==> src/rtl/oam_dma_controller.sv <==
// oam_dma_controller: halts the CPU on a write to REG_ADDR and copies XFER_LEN bytes
// from page {page,8'h00} to the PPU OAM data port, owning the bus while it runs.
module oam_dma_controller #(
    parameter logic [15:0] REG_ADDR = 16'h4014,
    parameter logic [15:0] OAM_ADDR = 16'h2004,
    parameter int          XFER_LEN = 256
) (
    input  logic        clk_ph1,
    input  logic        rst,
    input  logic [15:0] cpu_addr,
    input  logic [7:0]  cpu_dout,
    input  logic        cpu_we,
    input  logic [7:0]  mem_din,
    output logic [15:0] bus_addr,
    output logic [7:0]  bus_dout,
    output logic        bus_we,
    output logic        cpu_rdy,
    output logic        dma_busy,
    output logic        dma_done,
    output logic        cycle_odd
);
    localparam logic [7:0] LAST = 8'(XFER_LEN - 1);
    typedef enum logic [2:0] {IDLE, HALT, ALIGN, READ, WRITE} state_t;
    state_t     state;
    logic [7:0] page, idx, latch;
    always_ff @(posedge clk_ph1) begin
        if (!rst) begin
            state     <= IDLE;
            page      <= '0;
            idx       <= '0;
            latch     <= '0;
            cycle_odd <= 1'b0;
            cpu_rdy   <= 1'b1;
            dma_busy  <= 1'b0;
            dma_done  <= 1'b0;
        end else begin
            cycle_odd <= ~cycle_odd;
            dma_done  <= 1'b0;
            case (state)
                IDLE: if (cpu_we && cpu_addr == REG_ADDR) begin
                    page     <= cpu_dout;
                    idx      <= '0;
                    state    <= HALT;
                    cpu_rdy  <= 1'b0;
                    dma_busy <= 1'b1;
                end
                // reads must land on even cycles; an odd HALT goes straight to READ
                HALT:  state <= cycle_odd ? READ : ALIGN;
                ALIGN: state <= READ;
                READ: begin
                    latch    <= mem_din;
                    state    <= WRITE;
                    dma_done <= idx == LAST;
                end
                WRITE: if (idx == LAST) begin
                    state    <= IDLE;
                    cpu_rdy  <= 1'b1;
                    dma_busy <= 1'b0;
                end else begin
                    idx   <= idx + 8'd1;
                    state <= READ;
                end
                default: state <= IDLE;
            endcase
        end
    end
    always_comb begin
        bus_addr = state == IDLE ? cpu_addr : state == WRITE ? OAM_ADDR : {page, state == READ ? idx : 8'h00};
        bus_dout = state == IDLE ? cpu_dout : state == WRITE ? latch : 8'h00;
        bus_we   = state == IDLE ? cpu_we : state == WRITE;
    end
endmodule
==> config.mk <==
export PLATFORM = asap7
export DESIGN_NAME = oam_dma_controller
export DESIGN_NICKNAME = d
export VERILOG_FILES = /design/src/rtl/oam_dma_controller.sv
export SDC_FILE = /design/constraint.sdc
export NUM_CORES = 1
export LEC_CHECK = 0
export ABC_CLOCK_PERIOD_IN_PS = 440
export BUFFER_PORTS_ARGS = -buffer_cell BUFx2_ASAP7_75t_R
export CORE_ASPECT_RATIO = 2
export CORE_UTILIZATION = 30
export CORNER = TC
export CTS_BUF_LIST = BUFx8_ASAP7_75t_R BUFx16f_ASAP7_75t_R
export DETAILED_ROUTE_END_ITERATION = 10
export PLACE_DENSITY = 0.63
export SLEW_MARGIN = 10
export SYNTH_ARGS = -nofsm -noshare
export SYNTH_HDL_FRONTEND = slang
export SYNTH_SLANG_ARGS = --single-unit
==> constraint.sdc <==
# times in ps, capacitances in fF
create_clock -name clk_ph1 -period 440 [get_ports clk_ph1]
set_clock_uncertainty 15 [all_clocks]
set_input_delay 22 -clock clk_ph1 [delete_from_list [all_inputs] [get_ports clk_ph1]]
set_output_delay 22 -clock clk_ph1 [all_outputs]
set_load 5 [all_outputs]
==> results by group, run 1 <==
Worst setup path
  • Worst path max stage delay: 80 ps
  • Critical Path RT: 468 ps
  • Critical-path cell with the highest stage delay: OR4x2
  • Crit-path cells: AND3x1 > INVx1 > OR4x2 > OA211x2 > OA21x2
  • Buf/Inv on CP: 1
  • Worst Setup End Kind: register
  • Critical path class: register to register
  • Arrival time at the worst endpoint: 350 ps
  • Maximum fanout along the worst path: 26
  • Cell family with most CP delay: simple AND/OR/NAND/NOR gates
  • Type of origin of the critical path: register

Die
  • Initial Utilization: 0.3061
  • Site Rows: 47
  • Die Height: 14.79 um
  • Core area: 80.18 sq um
  • Die area: 124.2 sq um
  • I/O pins: 64
  • Die Width: 8.395 um

Cells and area
  • Fillers: 419
  • Share of layout cells above drive strength 1: 0.4558
  • Layout net count: 317
  • Area grow syn2layout: 36.96%
  • Final Non-Filler Cells: 377
  • Area taken by multi-input logic gates: 12.96 sq um
  • Register area: 9.040 sq um
  • Ant. Diodes: 0

STA
  • Slew @ Worst Pin: 109.6 ps
  • Fin. Hold Viols: 0
  • Period utilization: 0.7325
  • Unrepaired setup endpoints after global routing: false
  • Final setup violation count: 0
  • Slew HR: 0.6574
  • Total negative slack: 0 ps
  • Post-layout minimum cycle time: 322.3 ps
  • Final Max Slew Viols: 0
  • Hold Slack: 9.507 ps
  • Peak Freq: 3.103 GHz

Flow run
  • Max cap viols: 0

Min path
  • Hold Crit Class: primary input to register

Global routing
  • Global-route M2 utilization: 0.1293
  • Global-route wire length before repair: 965 um
  • Largest net degree at the start of global routing: 31
  • Remaining Overflow, GRT: 0
  • Vias in the first global route: 2125
  • Grt M4 use: 0.03155
  • Most Crowded Layer GR: M2
  • Global Route Usage Sum: 0.06221
  • M3 Use GR: 0.1225

Placement
  • Placer Congestion: 0.5227
  • Input/output buffers: 63
  • HPWL after DPL: 453.2 um
  • Placed cells: 353

Power
  • Combinational group share of total power: 0.130
  • Clk pwr share: 0.431
  • Leak: 29.99 nW
  • Switch Pwr: 0.00004189 W
  • Switching share of total power: 0.2183
  • Int Pwr: 0.0001499 W
  • Cell Pwr Density: 5709 nW/um^2
  • Share of power burned in registers: 0.439
  • Worst-case vdd ir drop: 0.001858 V

Clock network
  • Clk buf depth: 2
  • CTS H-tree depth: 2
  • CTS clock-pin slew for the worst setup and hold paths: 14 ps
  • CTS buffer count: 5
  • Clk sinks: 31
  • CTS tree: built
  • Clock Latency Late Sink: 46 ps
  • # Post-CTS Setup Buffers: 0
  • Clock Root Buffer: BUFx8

Detailed routing
  • Via count: 2114
  • Post-Route WL: 603 um
  • DRC violations left: 0
  • Avg WL per Cell: 1.599 um
  • Detail Route Antenna Nets: 0
  • Vias per cell: 5.607
  • DR iter-0 viols: 31
  • 1st-pass router iterations: 2

Logic synthesis
  • Post-synthesis cell type count: 27
  • Mapped Cells: 205
  • Seq cells post-synth: 31
  • Yosys warnings: 1
  • Seq/Total Area, Yosys: 0.3684
  • Synth Cell Area: 24.54 sq um
  • Mapped Nets: 240
  • Synthesized area per cell: 0.1197 sq um

Run status
  • Status: finished clean
cell usage after synthesis, drive strengths merged:
cell     n  area share
AO21    17       0.061
OA21     8       0.033
AO221    1      0.0059
NOR2     3       0.011
OR4      4       0.017
OR2      5       0.018
NAND2   12       0.043
OR3      5       0.018
XOR2     1      0.0065
AND5     1      0.0048
OR5      2      0.0095
OA211   18       0.086
AND4     1      0.0042
AOI22    1      0.0059
INV     36       0.064
AOI21    1      0.0048
AO32     7       0.033
OAI21    1      0.0048
AND3    16       0.057
BUF     12       0.039
AO22    14       0.075
AND2     7       0.025
DFFHQN  31        0.37
OAI22    1      0.0059
metrics by stage:
| step | power (W) | setup WS, ps | util | cell area, sq um |
|---|---|---|---|---|
| after floorplan | 0.00009899 | 156.5 | - | 24.54 |
| after global placement | 0.0001094 | 117.2 | 0.3888 | 31.17 |
| after detailed placement | 0.0001094 | 116.6 | 0.3888 | 31.17 |
| after CTS | 0.0001932 | 121.9 | 0.4192 | 33.61 |
| after global routing | 0.0001964 | 111.9 | 0.4192 | 33.61 |
| final | 0.0001918 | 117.7 | 0.4192 | 33.61 |
layout make-up:
type                       instances  area share
clock buffer                       7     0.03644
clock inverter                     1    0.001302
inverter                          36     0.04685
multi-input combinational        126      0.3857
sequential                        31      0.2690
tap                               94     0.08156
timing repair buffer              82      0.1792
power by group through the flow:
stage	logic (W)	clock network [W]	registers (W)
after floorplan	0.0000124	0	0.0000866
after global placement	0.0000227	0	0.0000866
after detailed placement	0.0000227	0	0.0000866
after CTS	0.0000252	0.0000838	0.0000842
after global routing	0.0000260	0.0000864	0.0000841
final	0.0000250	0.0000827	0.0000842
layer usage:
| metal | up-vias | routed length (um) | part of all wire |
|---|---|---|---|
| M3 | 121 | 276 | 0.46 |
| M6 | 0 | 0 | 0 |
| M4 | 23 | 69 | 0.11 |
| M7 | - | 0 | 0 |
| M2 | 1091 | 237 | 0.39 |
| M1 | 879 | - | - |
| M5 | 0 | 19 | 0.032 |
layout by cell type, fill, tap and decap left out, drive strengths merged, types with 2 or more instances in the layout:
cell type,n
AND2,7
AND3,16
AO21,17
AO22,14
AO32,7
BUF,89
DFFHQN,31
INV,37
NAND2,12
NOR2,3
OA21,8
OA211,18
OR2,5
OR3,5
OR4,4
OR5,2
worst paths after layout:
check	slack, ps	startpoint	endpoint	cells past startpoint
worst max register to register	118	state[2]	idx[1]	5
worst max-delay path	118	state[2]	idx[1]	5
worst min-delay path	10	mem_din[7]	latch[7]	3
worst min register to register	46	cycle_odd	cycle_odd	1
flip-flops by register name, summed over array words and instances (netlist names):
name       flops
cycle_odd      1
dma_done       1
cpu_rdy        1
dma_busy       1
idx            8
state          3
latch          8
page           8
logic make-up (layout without fill, tap and decap cells):
family | Yosys count | in the layout | synth area share
AOI/OAI and AO/OA | 69 | 69 | 0.3149
and+or+nand+nor | 56 | 56 | 0.2068
buffers and inverters | 48 | 126 | 0.1034
DFF | 31 | 31 | 0.3684
xor gates and xnor gates | 1 | 1 | 0.006536
worst register-to-register path, stage by stage, from the launching register on:
cell and delay [ps]:
DFFHQNx1 79, AND3x1 38, INVx1 14, OR4x2 80, OA211x2 69, OA21x2 24
timing repair:
| item | in CTS | in global routing |
|---|---|---|
| hold endpoints to repair | 16 | 0 |
| hold buffers | 16 | 0 |
| gates resized for setup | 0 | 0 |
(Power assumes the default switching activity.)
==> run 2, diff against run 1 <==
Settings changed: ABC_CLOCK_PERIOD_IN_PS 440 to 288, PLACE_DENSITY 0.63 to 0.65.
Clock period 440 ps to 288 ps, I/O delays scaled along.
==> run 2 against run 1 <==
Global-route usage rose by 0.56 points. Via count up 10%. Sequential share of layout area down 1.4 points. Critical path type is now register to output port. Combinational power grew 57%. Total power up 48%. Sequential power up 53%. First-iteration DRC count decreased by 19%. Clock-buffer cell count fell by 1. Cell area up 5.7%. Largest power group unchanged. Final cell count grew 4.0%.
==> results by group, run 2 (synthesis results as in run 1) <==
Cells and area
  • Layout net count: 333 (+5.0%)
  • Utilization after layout: 0.4430 (+0.02382)
  • Final instance area: 35.52 sq um (+5.7%)
  • Most common cell after layout, fill and taps aside: BUFx2
  • Largest regs: idx (8), latch (8), page (8)
  • Share of layout cells above drive strength 1: 0.5067 (+0.05088)
  • Area grow syn2layout: 44.74%
  • Ant. Diodes: 0 (unchanged)
  • Most frequent cells in the layout: BUFx2 (72), INVx1 (35), DFFHQNx1 (29)
  • Final Non-Filler Cells: 392 (+4.0%)

Placement
  • HPWL after DPL: 497.1 um (+9.7%)
  • Placed cells: 363 (+2.8%)
  • Placed cell areas: 32.05 sq um (+2.8%)
  • Placer Congestion: 0.5478 (+4.8%)
  • Input/output buffers: 63 (unchanged)

Die
  • Core area: 80.18 sq um (unchanged)
  • Die Width: 8.395 um (unchanged)
  • I/O pins: 64 (unchanged)
  • Initial Utilization: 0.3061 (unchanged)
  • Die Height: 14.79 um (unchanged)
  • Die area: 124.2 sq um (unchanged)
  • Site Rows: 47 (unchanged)

Worst setup path
  • FF-to-FF path depth: 7 (+2)
  • Arrival time at the worst endpoint: 252 ps (-97 ps)
  • Type of origin of the critical path: register
  • Critical Path RT: 259 ps (-209 ps)
  • Maximum fanout along the worst path: 8 (-69%)
  • Worst Setup End Kind: output port
  • Reg2reg start: state[0]
  • FF-to-FF setup slack: 12 ps (-106 ps)
  • Critical path class: register to output port
  • R2r endpoint: idx[6]

Min path
  • Hold Path Stages: 3 (unchanged)
  • Sink of the worst hold path: latch[3]
  • Hold path start: mem_din[3]
  • Hold Crit Class: primary input to register

Global routing
  • Remaining Overflow, GRT: 0 (unchanged)
  • Global Route Usage Sum: 0.06781 (+0.005596)
  • Largest net degree at the start of global routing: 31 (unchanged)
  • Vias in the first global route: 2239 (+5.4%)
  • Global-route wire length before repair: 1047 um (+8.5%)

Detailed routing
  • Vias per cell: 5.939 (+5.9%)
  • Detail Route Antenna Nets: 0 (unchanged)
  • Avg WL per Cell: 1.709 um (+6.9%)
  • 1st-pass router iterations: 2 (unchanged)
  • DR iter-0 viols: 25 (-19%)
  • Post-Route WL: 670 um (+11%)
  • DRC violations left: 0 (unchanged)
  • Via count: 2328 (+10%)

Power
  • Worst-case vdd ir drop: 0.002589 V (+39%)
  • Pwr Total: 0.0002842 W (+48%)
  • Leak: 34.88 nW (+16%)
  • Cell Pwr Density: 8003 nW/um^2 (+40%)

Clock network
  • Clock Latency Late Sink: 46 ps (about the same)
  • Clk sinks: 31 (unchanged)
  • Clk buf depth: 2 (unchanged)
  • CTS tree: built
  • CTS buffer count: 5 (unchanged)
  • CTS clock-pin slew for the worst setup and hold paths: 14 ps (about the same)
  • CTS H-tree depth: 2 (unchanged)
  • Clock Root Buffer: BUFx8

STA
  • Period utilization: 0.9785
  • Unrepaired setup endpoints after global routing: false
  • Post-layout minimum cycle time: 281.8 ps
  • Slew HR: 0.6937 (+0.03637)
  • Final Max Slew Viols: 0 (unchanged)
  • Total negative slack: 0 ps (unchanged)
  • Final setup violation count: 0 (unchanged)
  • Slew @ Worst Pin: 98.00 ps (-11.64 ps)
  • Peak Freq: 3.549 GHz
  • Fin. Hold Viols: 0 (unchanged)

Run status
  • Status: finished clean

Flow run
  • Max cap viols: 0 (unchanged)
==> run 2: layer usage <==
layer,share of wire,track usage,wire length (um)
M2,0.36,0.1385,240
M3,0.47,0.1362,317
M4,0.14,0.03326,92
M5,0.030,0.02296,20
M6,0,0,0
M7,0,0,0
==> run 2: worst max path at each step <==
stage                            start          end  slack, ps
final                         state[1]  bus_dout[6]          6
after global routing          state[1]  bus_dout[3]        0.3
after CTS                     state[1]  bus_dout[0]      -0.06
after detailed placement  cpu_addr[15]      page[7]         10
after global placement    cpu_addr[15]      page[7]         12
after floorplan               state[1]      page[5]          4
==> run 2: repair_timing <==
| item | 4_1_cts | 5_1_grt |
|---|---|---|
| gates cloned | 0 | 0 |
| endpoints found under the setup margin | 17 | 18 |
| hold buffers | 16 | 0 |
| setup buffers | 5 | 1 |
| gates resized for setup | 10 | 12 |
| pin swaps | 1 | 1 |
| hold endpoints to repair | 16 | 0 |
==> run 2: report_power, final <==
part            total, W  switching (W)  internal (W)
clock network   0.000116      0.0000451     0.0000714
registers       0.000129    0.000000145      0.000128
logic          0.0000392      0.0000205     0.0000186
==> run 2: cell type report <==
class	count	area [sq um]
Clock inverter	1	0.05832
Clock buffer	6	1.050
Sequential cell	31	9.069
Tap cell	94	2.741
Inverter	36	1.589
Multi-Input combinational cell	126	13.25
Fill cell	424	44.66
Timing Repair Buffer	98	7.757
==> run 2: critical path, stage by stage (launching register included) <==
cell and delay (ps):
DFFHQNx2 76, AND2x4 29, AND2x4 24, BUFx6f 21, AO22x1 26, BUFx2 28
==> run 2: per-stage QoR <==
| stage | hold WS, ps | setup slack [ps] |
|---|---|---|
| final | 2.457 | 6.192 |
| after global routing | 0.9810 | 0.3342 |
| after CTS | 1.677 | -0.06284 |
| after detailed placement | 35.29 | 10.13 |
| after global placement | 35.21 | 12.19 |
| after floorplan | 18.80 | 4.487 |
